$ cat config.mk
export PLATFORM = asap7
export DESIGN_NAME = fetch_pc_queue
export DESIGN_NICKNAME = d
export VERILOG_FILES = /design/src/rtl/fetch_pc_queue.sv
export SDC_FILE = /design/constraint.sdc
export NUM_CORES = 1
export LEC_CHECK = 0
export ABC_AREA = 1
export BUFFER_PORTS_ARGS = -buffer_cell BUFx2_ASAP7_75t_R
export CORE_UTILIZATION = 55
export CORNER = TC
export DETAILED_ROUTE_END_ITERATION = 10
export PLACE_DENSITY = 0.8
export SYNTH_ARGS = -nofsm -noshare
export SYNTH_HDL_FRONTEND = slang
export SYNTH_SLANG_ARGS = --single-unit
$ cat constraint.sdc
# times in ps, capacitances in fF
create_clock -name clk -period 644 [get_ports clk]
set_input_delay 96.6 -clock clk [delete_from_list [all_inputs] [get_ports clk]]
set_output_delay 96.6 -clock clk [all_outputs]
set_load 0.5 [all_outputs]
$ cat src/rtl/fetch_pc_queue.sv
// Fetch PC register plus in-flight prediction queue; pc_reg updates 1 cycle after npc/redirect, mis_pdc is same-cycle.
// Push blocks on stall/full/redirect; pop/flush ignore stall. Optional counters under FETCH_PC_QUEUE_STAT_EN.
module fetch_pc_queue #(
   parameter int ADDR_WIDTH = 30,
   parameter int k_width    = 14,
   parameter int DEPTH      = 8,
   parameter logic [ADDR_WIDTH-1:0] RESET_PC = 30'h0700_0000
) (
   input  logic                  clk,
   input  logic                  rstn,
   input  logic                  stall,
   input  logic [ADDR_WIDTH-1:0] npc_pdc,
   input  logic                  taken_pdc,
   input  logic [1:0]            choice_pdch,
   input  logic [k_width-1:0]    pc_hashed_reg,
   input  logic                  flush_en,
   input  logic [ADDR_WIDTH-1:0] flush_pc,
   input  logic                  ex_valid,
   input  logic [ADDR_WIDTH-1:0] npc_ex,
   output logic [ADDR_WIDTH-1:0] pc_reg,
   output logic                  push_fire,
   output logic                  q_full,
   output logic                  mis_pdc,
   output logic [k_width-1:0]    pc_ex_hashed,
   output logic [1:0]            choice_pdch_ex,
`ifdef FETCH_PC_QUEUE_STAT_EN
   output logic [31:0]           stat_resolved,
   output logic [31:0]           stat_mispred,
`endif
   output logic                  taken_pdc_ex
);

   localparam int PW = $clog2(DEPTH);
   localparam logic [PW:0] FULL_CNT = (PW+1)'(DEPTH);

   typedef struct packed {
      logic [ADDR_WIDTH-1:0] npc;
      logic                  taken;
      logic [1:0]            choice;
      logic [k_width-1:0]    hashed;
   } entry_t;

   entry_t        mem [DEPTH];
   entry_t        head_ent;
   logic [PW-1:0] head;
   logic [PW-1:0] tail;
   logic [PW:0]   count;
   logic          empty;
   logic          pop;

   assign empty     = (count == '0);
   assign q_full    = (count == FULL_CNT);
   assign pop       = ex_valid && !empty;
   assign head_ent  = mem[head];
   assign mis_pdc   = pop && (head_ent.npc != npc_ex);
   assign push_fire = !stall && !q_full && !flush_en && !mis_pdc && rstn;

   // Storage is never read while empty, so the head fields are masked instead of resetting the array.
   assign pc_ex_hashed   = empty ? '0 : head_ent.hashed;
   assign choice_pdch_ex = empty ? '0 : head_ent.choice;
   assign taken_pdc_ex   = empty ? 1'b0 : head_ent.taken;

   always_ff @(posedge clk) begin
      if (push_fire)
         mem[tail] <= '{npc: npc_pdc, taken: taken_pdc, choice: choice_pdch, hashed: pc_hashed_reg};
   end

   always_ff @(posedge clk or negedge rstn) begin
      if (!rstn) begin
         pc_reg <= RESET_PC;
         head   <= '0;
         tail   <= '0;
         count  <= '0;
      end else if (flush_en) begin
         pc_reg <= flush_pc;
         head   <= '0;
         tail   <= '0;
         count  <= '0;
      end else if (mis_pdc) begin
         pc_reg <= npc_ex;
         head   <= '0;
         tail   <= '0;
         count  <= '0;
      end else begin
         if (push_fire) begin
            pc_reg <= npc_pdc;
            tail   <= tail + 1'b1;
         end
         if (pop)
            head <= head + 1'b1;
         count <= count + (PW+1)'(push_fire) - (PW+1)'(pop);
      end
   end

`ifdef FETCH_PC_QUEUE_STAT_EN
   // Both counters stick at all-ones rather than wrapping.
   always_ff @(posedge clk or negedge rstn) begin
      if (!rstn) begin
         stat_resolved <= '0;
         stat_mispred  <= '0;
      end else begin
         if (pop && (stat_resolved != 32'hFFFF_FFFF))
            stat_resolved <= stat_resolved + 32'd1;
         if (mis_pdc && (stat_mispred != 32'hFFFF_FFFF))
            stat_mispred <= stat_mispred + 32'd1;
      end
   end
`endif

endmodule

* Word level (Yosys, flattened, before mapping)
Memories as Yosys holds them, arrays and structs flattened.
Cells that the tools add are included.
** Word-level totals
- Input port bits :: 112
- Logic and storage cells :: 41
- Memory bits (writable) :: 376
- Output and inout port bits :: 50
- Memories :: 1
- Register bits after elaboration :: 40
** Memories
- mem :: depth 8, width 47, rd ports 1, clocked after memory_dff 0, write ports 1, line 43 : entry_t mem [DEPTH];
** Cells by class
- Add/subtract/negate cells :: 4
- Equality and inequality tests :: 2
- Reduce and logical (&&, ||, !) cells :: 14
- Mux-type cells :: 16
** Operators with widths (number)
- $mux 30 :: 3
- $ne 30x30->1 :: 1
- $mux 3 :: 6
- $mux 14 :: 1
- $mux 4 :: 2
- $add 3x1->3 const B :: 2
- $logic_and 1x1->1 :: 6
- $reduce_bool 3->1 :: 2
- $logic_not 1->1 :: 5
- $add 4x1->4 :: 1
- $eq 4x4->1 const B :: 1
- $logic_not 4->1 :: 1
- $sub 4x1->4 :: 1
- $mux 1 :: 3
- $mux 2 :: 1

* Longest topological paths before layout
Gate-level depths: netlist of the first run.
- Depth in word-level cells :: 11
- Mapped depth :: 22
- Depth with buffers taken out :: 17

* Least setup slack after synthesis of the first run
No wires, ideal clock.
- Path kind :: register -> output
- From :: register head[0]
- To :: output port push_fire
- Stages on the path, launching flop included :: 19
- Data required time :: 547.4 ps
- Path slack :: 147.7 ps
- Data arrival time :: 399.7 ps
- Buffers on the path :: 5
- Cell sequence :: DFFASRHQNx1 > BUFx6f > INVx3 > BUFx6f > BUFx6f > NOR2x1 > OAI21x1 > INVx1 > OAI21x1 > AOI21x1 > NOR2x1 > NOR2x1 > NAND3x1 > NOR2x1 > NAND2x2 > AOI21x1 > AND2x4 > BUFx3 > BUFx3
** On the way
- Longest elaborated chain between the ends :: 6
** Ends and longest elaborated chain
- start, declared :: line 45 : logic [PW-1:0] head;
- start signal, assigned :: line 90 : head <= head + 1'b1;
- $mem_v2 8x47
- $ne 30x30->1 :: line 55 : assign mis_pdc = pop && (head_ent.npc != npc_ex);
- $logic_and 1x1->1 :: line 55
- $logic_not 1->1 :: line 56 : assign push_fire = !stall && !q_full && !flush_en && !mis_pdc && rstn;
- $logic_and 1x1->1 (2 in series) :: line 56
- end, declared :: line 21 : output logic push_fire,
No other way between the ends.

* Worst setup path after layout of the first run
Same ends and word-level chain as after synthesis.

==> reports/qor.txt, run 1 <==
outcome: finished, final reports clean
Yosys top cell area share: 30.2%
final net count: 3,173
Fin Hold WS: 21.8 ps
Max VDD drop: 3.33 mV
wire length on M2: 2820 µm
register area share after synthesis: 34.3%
starting density of the core: 55.9%
first-pass GRT wire length: 13,300 µm
M3 WL: 4520 µm
Buf/Inv on CP: 4
core area: 651 µm²
synth top area cells: DFFHQNx1 30%, NOR2x1 12%, OA21x2 7.9%
area taken by multi-input logic gates: 204 µm²
critical path fanouts, max: 57
H-tree depth: 1
Post-synth top cells: 478 x NOR2x1, 376 x DFFHQNx1, 307 x INVx1
Worst setup EP type: output pin
CTS tree: done
row count: 94
Final period util: 99.6%
Max Cap Violations: 0
die area: 768 µm²
Storage cell area: 125 µm²
Antenna Nets Post-Route: 0
Cell Pwr Density: 8110 mW/mm²
DR DRC count: 0
max reg flops: 376
post-route cell area: 384 µm²
Syn. warnings: 1
Area growth, synth to finish: 5.48%
Design Power: 3110 µW
synthesized area per cell: 0.121 µm²
WL final: 8800 µm
Filler cells: 3,168
Synth Flop Type: DFFHQNx1
fmax: 1560 MHz
Vias/cell: 8.04
cell area after synthesis: 364 µm²
iteration-0 DRC count of the detailed router: 601
Die Span X: 27.7 µm
Critical Path RT: 547 ps
clock sink count: 416
CTS Root Buffer Type: BUFx8
cells after synthesis: 3,007
Slowest Stage Delay on Critical Path: 65 ps
Arr. time, crit path: 545 ps
CP dominant cell by count: NAND2x1
static leakage: 0.344 µW
number of global-route vias before repair: 24,500
endpoints failing setup: 0
Netlist cell types: 35
CTS Buf Count: 24
Critical Path Source Type: flop
clock skew: 12.0 ps
Worst path top cell family by delay: simple AND/OR/NAND/NOR gates
Slew HR: 5.21%
dpl cells: 3,252
minimum clock period: 642 ps
setup slack, reg-to-reg: 4 ps
first-pass iteration count of the detailed router: 4
worst-case clock buffer depth: 3
WL/cell: 2.66 µm
Critical-path top delay cell: DFFASRHQNx1
critical path class: reg2out
gr usage total: 13.5%
Slew Limit Fails: 0
I/O pin cnt: 162
area leader, netlist: DFFHQNx1
largest net degree at the start of global routing: 103
grt total ovfl: 0
Cell Chain, Critical Path: BUFx4f > BUFx16f > NAND2x2 > INVx1 > OAI21x1 > AOI21x1 > OAI21x1 > NAND2x1 > NAND2x1 > NOR2x1 > NAND2x1 > NOR2x1 > NAND2x2 > AOI21x1 > AND2x6 > BUFx2
Clk Latency, worst-skew pair: 100 ps
count leader, synth: NOR2x1
setup_tns: 0 ps
Hold Violations, Final: 0
Synth Register Bits: 416
CTS clk-pin slew, worst paths: 19 ps
Hold Path Class: in2reg
WL M4: 993 µm
hpwl dp: 5730 µm
Slew @ Worst Pin: 303 ps
via count: 26,600
Antenna diodes: 0
Placer Congestion: 0.581
Cell Area, Placed: 371 µm²
Die Ht: 27.7 µm
asr flop ratio synth: 9.62%
non-filler cells, final: 3,312
port bufs: 161
fraction of layout cells with a size suffix above 1: 21.4%
## metal layers
metal	share of wire [%]	global-route usage, %	vias to the layer above
M5	5.3	4.16	4
M7	0	0	-
M2	32	29.3	14500
M3	51	29.4	1881
M4	11	2.33	242
M6	0.023	0	0
M1	-	-	10000
## worst min-delay path, delay by kind of cell
kind / cells / cell delay, ps
buffers and inverters: 1 / 16
AOI/OAI and AO/OA: 2 / 22
## cells by family (layout without fill, tap and decap cells)
group	count (synthesis)	after routing	share of synthesized area, %
other	1	40	0.0120
buffers and inverters	569	599	9.88
AO/OA/AOI/OAI	939	939	28.0
flip-flops	416	416	34.3
XOR/XNOR	7	7	0.309
AND/OR/NAND/NOR	1075	1075	27.5
## report_power, final
group	switching (µW)	total, µW	internal, µW
registers	74.6	1030	952
clock network	280	578	297
logic	897	1500	606
total	1250	3110	1860
## what timing repair did
item,in CTS,in global routing
hold buffers,0,0
endpoints found under the setup margin,1,3
gates resized for setup,3,21
pin swaps,0,2
gates cloned,0,1
setup buffers,2,16
## cells in the final DEF (no fill, tap or decap), drive strengths merged
| cell | count |
|---|---|
| AOI221 | 17 |
| AO32 | 1 |
| AND4 | 189 |
| OR2 | 4 |
| AOI22 | 30 |
| DFFHQN | 376 |
| NAND2 | 301 |
| OA21 | 283 |
| XNOR2 | 4 |
| XOR2 | 3 |
| NAND3 | 38 |
| BUF | 283 |
| TIEHI | 40 |
| INV | 315 |
| OR3 | 26 |
| NOR2 | 479 |
| AOI21 | 166 |
| DFFASRHQN | 40 |
| OA211 | 23 |
| AND3 | 8 |
| AO21 | 205 |
| OR4 | 1 |
| CKINVDC | 1 |
| OAI21 | 214 |
| AND2 | 29 |
## final timing paths
kind                                   from  cells past startpoint         end
worst max-delay path                head[0]                     16   push_fire
worst min-delay path            flush_pc[1]                      3   pc_reg[1]
worst min register to register   mem[6][12]                      1  mem[6][12]
min in group asynchronous              rstn                      2  pc_reg[15]
worst max register to register      head[0]                     18  mem[3][23]
max in group asynchronous              rstn                      2  pc_reg[26]
## through the flow
| step | setup slack [ps] | utilization, % |
|---|---|---|
| 2_1_floorplan | 148 | - |
| 3_3_place_gp | 52.7 | 56.9 |
| 3_5_place_dp | 44.2 | 56.9 |
| 4_1_cts | 6.09 | 58.5 |
| 5_1_grt | -17.0 | 58.9 |
| 6_report | 2.36 | 58.9 |
## area by class of cell
type                       count  area share, %
tie                           40          0.456
inverter                     310           3.59
clock inverter                 6          0.205
timing repair buffer         248           5.98
multi-input combinational   2021           53.1
tap                          236           1.79
sequential                   416           32.5
clock buffer                  35           2.35
Note: power is estimated with default switching activity, not from simulation.
==> run 2, diff against run 1 <==
CTS_BUF_LIST = BUFx8_ASAP7_75t_R   (was not set)
==> run 2 against run 1 <==
Flip-flop and latch count unchanged. Maximum frequency about the same. Largest cell class unchanged. Critical endpoint is now mem[2][26]. Final area increased by 0.56%. Sequential share of layout area decreased by 0.18 points.
==> reports/qor.txt, run 2 (synthesis results as in run 1) <==
outcome: finished, final reports clean
gr usage total: 13.7% (+0.17 points)
Hold Violations, Final: 0 (unchanged)
via count: 27,000 (+1.2%)
sequential share of power: 32.6% (-0.4 points)
largest net degree at the start of global routing: 103 (unchanged)
Net Sw Power: 1260 µW (+0.53%)
final worst setup slack: 2.41 ps (+0.0585 ps)
endpoints failing setup: 0 (unchanged)
final net count: 3,197 (+0.76%)
Die Span X: 27.7 µm (unchanged)
Cell Pwr Density: 8190 mW/mm² (+1.1%)
DR DRC count: 0 (unchanged)
Max Cap Violations: 0 (unchanged)
WL final: 8850 µm (+0.63%)
Hold Path Class: in2reg
Int Pwr: 1900 µW (+2.4%)
clock skew: 7.71 ps (-4.29 ps)
hold_buf cts: 0 (unchanged)
Filler cells: 3,178 (+0.32%)
fraction of layout cells with a size suffix above 1: 21.5% (+0.14 points)
Fin Hold WS: 29.0 ps (+7.23 ps)
Area growth, synth to finish: 6.06%
core area: 651 µm² (unchanged)
dpl ws: 44.2 ps (unchanged)
worst-case clock buffer depth: 3 (unchanged)
first-pass GRT wire length: 13,400 µm (+0.81%)
grt total ovfl: 0 (unchanged)
critical path fanouts, max: 102 (+79%)
H-tree depth: 2 (+1)
static leakage: 0.344 µW (about the same)
CTS Buf Count: 51 (+110%)
Worst setup EP type: flop
most common cell after layout, fill and taps aside: NOR2x1
Critical Path Source Type: flop
Placer Congestion: 0.581 (unchanged)
starting density of the core: 55.9% (unchanged)
max reg flops: 376 (unchanged)
iteration-0 DRC count of the detailed router: 496 (-17%)
Slew @ Worst Pin: 289 ps (-14.6 ps)
number of global-route vias before repair: 24,900 (+1.4%)
die area: 768 µm² (unchanged)
clock share of power: 20.1% (+1.5 points)
Antenna diodes: 0 (unchanged)
CTS Root Buffer Type: BUFx8
fmax: 1560 MHz (about the same)
Max VDD drop: 3.20 mV (-3.9%)
first-pass iteration count of the detailed router: 4 (unchanged)
Die Ht: 27.7 µm (unchanged)
Vias/cell: 8.02 (-0.24%)
minimum clock period: 642 ps (-0.0584 ps)
switching part of the total: 39.8% (-0.44 points)
WL/cell: 2.63 µm (-0.84%)
critical path class: reg2reg
clock sink count: 416 (unchanged)
Final period util: 99.6% (about the same)
Slew Limit Fails: 0 (unchanged)
CTS tree: done
hpwl dp: 5730 µm (unchanged)
most frequent cells in the layout: 478 x NOR2x1, 376 x DFFHQNx1, 326 x INVx1
CTS clk-pin slew, worst paths: 16 ps (-3 ps)
Antenna Nets Post-Route: 0 (unchanged)
Clk Latency, worst-skew pair: 92 ps (-8 ps)
row count: 94 (unchanged)
port bufs: 161 (unchanged)
I/O pin cnt: 162 (unchanged)
Slew HR: 9.75% (+4.5 points)
Arr. time, crit path: 724 ps (+179 ps)
Logic pwr share: 47.3% (-1.1 points)
Critical Path RT: 727 ps (+179 ps)
-- run 2: critical path: stages, from the launching register on --
cell,delay [ps]
DFFASRHQNx1,62
BUFx3,29
BUFx12f,26
NAND3x1,68
INVx1,19
NOR2x1,15
OAI21x1,11
NAND2x1,13
NAND2x1,11
NOR2x1,14
NAND2x1,16
NOR2x1,18
NAND2x2,13
AOI21x1,17
AND2x6,29
BUFx3,19
BUFx6f,35
AND4x1,65
NOR2x1,14
-- run 2: final cells by class --
cell class | count | area [µm²] | share of cell area, %
tie cells | 40 | 1.75 | 0.454
clock buffers | 64 | 11.2 | 2.90
clock inverters | 29 | 1.95 | 0.507
multi-input cells | 2021 | 203 | 52.6
flip-flops and latches | 416 | 125 | 32.4
repair buffers | 245 | 22.4 | 5.81
inverters | 310 | 13.8 | 3.57
well taps | 236 | 6.88 | 1.78
-- run 2: power groups by stage --
| stage | Sequential, µW | Clock (µW) | Combinational [µW] |
|---|---|---|---|
| after floorplan | 1040 | 0 | 1270 |
| after global placement | 1050 | 0 | 1440 |
| after detailed placement | 1050 | 0 | 1460 |
| after CTS | 1030 | 635 | 1470 |
| after global routing | 1040 | 661 | 1560 |
| final | 1030 | 636 | 1490 |
-- run 2: final timing paths --
kind                       slack (ps)         end         from  depth (start not counted)
max in group asynchronous         520  pc_reg[26]         rstn                          2
min reg2reg                        51  mem[6][12]   mem[6][12]                          1
min                                29   pc_reg[5]  flush_pc[5]                          3
min in group asynchronous          48  pc_reg[16]         rstn                          2
max reg2reg                         2  mem[2][26]      head[1]                         18
max                                 2  mem[2][26]      head[1]                         18
-- run 2: metrics by stage --
stage               cell area (µm²)  util [%]  total power (µW)  setup TNS, ps  std cells
detailed placement              371      56.9              2520              0       3252
finish                          386      59.2              3160              0       3361
global route                    386      59.2              3260          -5.29       3361
CTS                             384      59.0              3140              0       3346
global placement                371      56.9              2500              0       3252
floorplan                       365         -              2310              0       3046
-- run 2: metal layers --
| layer | vias up | GRT usage [%] | wire, µm |
|---|---|---|---|
| M7 | - | 0 | 0 |
| M2 | 14700 | 29.3 | 2800 |
| M3 | 1920 | 29.5 | 4530 |
| M5 | 4 | 4.64 | 475 |
| M1 | 10100 | - | - |
| M4 | 307 | 2.69 | 1040 |
| M6 | 0 | 0 | 5 |
-- run 2: repair_timing --
action	CTS	global route
setup buffers	1	14
setup endpoints to repair	1	3
gates cloned	0	1
pin swaps	0	2
gates resized for setup	3	5
==> run 3, diff against run 2 <==
ABC_AREA = not set   (was 1)
PLACE_DENSITY = 0.81   (was 0.8)
==> run 3 against run 2 <==
The flow now finishes with violations (setup timing). Critical path depth decreased by 3. Global-route usage decreased by 1.2 points. Sequential power increased by 12%. Die area decreased by 17%. Maximum frequency decreased by 1.1%. Final cell count decreased by 20%. Utilization increased by 1.2 points. Worst setup slack got worse by 6.9 ps. Synthesized cell count decreased by 23%. Worst hold slack got worse by 5.9 ps. Register-to-register slack improved by 48 ps. Clock skew decreased by 1.2 ps. Critical path type is now reg2out. Largest power group is now sequential cells. Highest routed layer is now M5.
==> reports/qor.txt, run 3 <==
Hold Path Class: in2async
CTS Root Buffer Type: BUFx8
gr usage total: 12.4% (-1.2 points)
critical path fanouts, max: 4 (-96%)
Synth Register Bits: 416 (unchanged)
endpoints failing setup: 1 (+1)
Reg2Reg Depth: 17 (-1)
hpwl dp: 4160 µm (-27%)
cell area after synthesis: 299 µm² (-18%)
outcome: complete, but fails checks
Int Pwr: 1820 µW (-4.5%)
Final period util: 101% (+1.1 points)
Arr. time, crit path: 552 ps (-172 ps)
Max Cap Violations: 0 (unchanged)
hold_buf cts: 0 (unchanged)
grt total ovfl: 0 (unchanged)
largest net degree at the start of global routing: 71 (-31%)
reg-to-reg startpoint: head[0]
first-pass iteration count of the detailed router: 6 (+2)
Slew @ Worst Pin: 180 ps (-109 ps)
Synth Flop Type: DFFHQNx1
Area growth, synth to finish: 9.37%
Netlist cell types: 35 (unchanged)
CTS Buf Count: 48 (-5.9%)
most frequent cells in the layout: 376 x DFFHQNx1, 339 x AO21x1, 333 x NOR2x1
Post-synth top cells: 376 x DFFHQNx1, 339 x AO21x1, 333 x NOR2x1
Placer Congestion: 0.585 (+0.65%)
sequential share of power: 45.5% (+13 points)
non-filler cells, final: 2,692 (-20%)
Net Sw Power: 709 µW (-44%)
setup_tns: -4.54 ps (-4.54 ps)
most common cell after layout, fill and taps aside: DFFHQNx1
port bufs: 161 (unchanged)
clock sink count: 416 (unchanged)
count leader, synth: DFFHQNx1
cells after synthesis: 2,330 (-23%)
Max VDD drop: 2.30 mV (-28%)
Syn. warnings: 1 (unchanged)
Critical-path top delay cell: DFFASRHQNx1
via count: 21,000 (-22%)
Die Ht: 25.3 µm (-8.7%)
Filler cells: 2,549 (-20%)
Logic pwr share: 29.5% (-18 points)
core area: 540 µm² (-17%)
Clk Latency, worst-skew pair: 89 ps (-3 ps)
number of global-route vias before repair: 19,100 (-23%)
area taken by multi-input logic gates: 150 µm² (-26%)
minimum clock period: 649 ps (+6.95 ps)
asr flop ratio synth: 9.62% (unchanged)
Worst setup EP type: output pin
Vias/cell: 7.80 (-2.8%)
Hold Violations, Final: 0 (unchanged)
fraction of layout cells with a size suffix above 1: 26.2% (+4.7 points)
die area: 640 µm² (-17%)
critical path class: reg2out
Slew Limit Fails: 0 (unchanged)
WL final: 6710 µm (-24%)
Yosys top cell area share: 36.7% (+6.5 points)
synthesized area per cell: 0.128 µm² (+6.0%)
Cell Pwr Density: 7730 mW/mm² (-5.7%)
Die Span X: 25.3 µm (-8.7%)
dpl cells: 2,554 (-21%)
final net count: 2,592 (-19%)
Slowest Stage Delay on Critical Path: 60 ps (-8 ps)
static leakage: 0.294 µW (-14%)
row count: 86 (-8.5%)
clock skew: 6.48 ps (-1.23 ps)
worst-case clock buffer depth: 3 (unchanged)
Antenna Nets Post-Route: 0 (unchanged)
I/O pin cnt: 162 (unchanged)
failing checks: setup timing
max reg flops: 376 (unchanged)
final worst setup slack: -4.54 ps (-6.95 ps)
synth top area cells: DFFHQNx1 37%, AO21x1 9.9%, NOR2x1 9.8%
Critical Path RT: 547 ps (-179 ps)
fmax: 1540 MHz (-1.1%)
H-tree depth: 2 (unchanged)
area leader, netlist: DFFHQNx1
switching part of the total: 28.1% (-12 points)
Critical Path Source Type: flop
starting density of the core: 55.3% (-0.57 points)
DR DRC count: 0 (unchanged)
RSZ-0062 raised after global routing: true
Antenna diodes: 0 (unchanged)
first-pass GRT wire length: 10,200 µm (-24%)
register area share after synthesis: 41.8% (+7.4 points)
Storage cell area: 125 µm² (unchanged)
CTS clk-pin slew, worst paths: 15 ps (about the same)
Worst R2R End: mem[0][29]
clock share of power: 25.0% (+4.9 points)
WL/cell: 2.49 µm (-5.4%)
setup slack, reg-to-reg: 50 ps (+48 ps)
CTS tree: done
Cell Chain, Critical Path: BUFx6f > BUFx3 > INVx3 > BUFx3 > BUFx3 > NAND2x1 > AO33x2 > OR3x1 > XOR2x2 > OR5x1 > OR5x1 > AND2x4 > NOR2x1 > AND2x2 > BUFx2
CP dominant cell by count: BUFx3
Slew HR: 43.8% (+34 points)
iteration-0 DRC count of the detailed router: 477 (-3.8%)
run 3: changes by cell type in the layout (fill, tap and decap cells not counted), moves of 24 or more:
| cell | delta |
|---|---|
| AO22x1 | +30 |
| OR3x1 | +24 |
| AOI22x1 | -30 |
| OA21x2 | -196 |
| NAND3x1 | -33 |
| NAND2x1 | -34 |
| NOR2x1 | -145 |
| OAI21x1 | -208 |
| AOI21x1 | -85 |
| AND4x1 | -184 |
| INVx1 | -100 |
| OA211x2 | +114 |
| AO21x1 | +134 |
run 3: cell families after synthesis:
family	after synthesis	synth area share, %
DFF	416	41.8
xor gates and xnor gates	40	2.15
buffers and inverters	410	8.41
AOI/OAI and AO/OA	721	25.4
and+or+nand+nor	742	22.3
other	1	0.0146
run 3: power groups by stage:
stage / clock [µW] / combinational [µW] / sequential [µW]
after global routing: 659 / 778 / 1160
after detailed placement: 0 / 728 / 1170
after floorplan: 0 / 613 / 1160
final: 632 / 744 / 1150
after CTS: 632 / 736 / 1150
after global placement: 0 / 720 / 1170
run 3: layout make-up:
type                       instances  area share (%)
multi-input combinational       1508            45.9
sequential                       416            38.2
timing repair buffer             251            7.03
clock buffer                      67            3.59
inverter                         214            2.89
tap                              172            1.54
tie                               40           0.535
clock inverter                    23           0.353
timing repair inverter             1          0.0223
run 3: stage by stage:
step	worst slack (ps)	hold slack, ps	power, µW	instance area (µm²)	util (%)
global route	-16.2	17.8	2590	327	60.5
global placement	34.9	65.1	1890	307	56.8
floorplan	99.7	63.6	1770	300	-
finish	-4.54	23.1	2520	327	60.5
CTS	0.409	20.8	2520	325	60.2
detailed placement	31.2	65.1	1900	307	56.8
run 3: metal layers:
metal	wire length [µm]	track usage (%)	part of all wire [%]
M6	0	0	0
M3	3230	25.4	48
M2	2350	29.0	35
M5	229	2.89	3.4
M7	0	0	0
M4	898	3.15	13
run 3: critical path: cells and delay by family, from the launching register on:
kind | cells | cell delay [ps]
and+or+nand+nor | 7 | 215
buffers and inverters | 6 | 115
DFF | 1 | 60
AOI/OAI and AO/OA | 1 | 41
xor gates and xnor gates | 1 | 29
run 3: how the worst max path moves through the flow:
stage                 to  cells after the start  slack, ps    start
5_1_grt        push_fire                     13        -16  head[2]
3_3_place_gp   push_fire                     11         35  head[2]
3_5_place_dp   push_fire                     11         31  head[2]
6_report       push_fire                     15         -5  head[0]
4_1_cts        push_fire                     12        0.4  head[2]
2_1_floorplan  push_fire                     11        100  head[2]
run 3: what timing repair did:
item / CTS / global route
setup endpoints to repair: 2 / 2
cloned: 13 / 1
setup buffers: 21 / 13
resized for setup: 46 / 10
pin swaps: 6 / 4
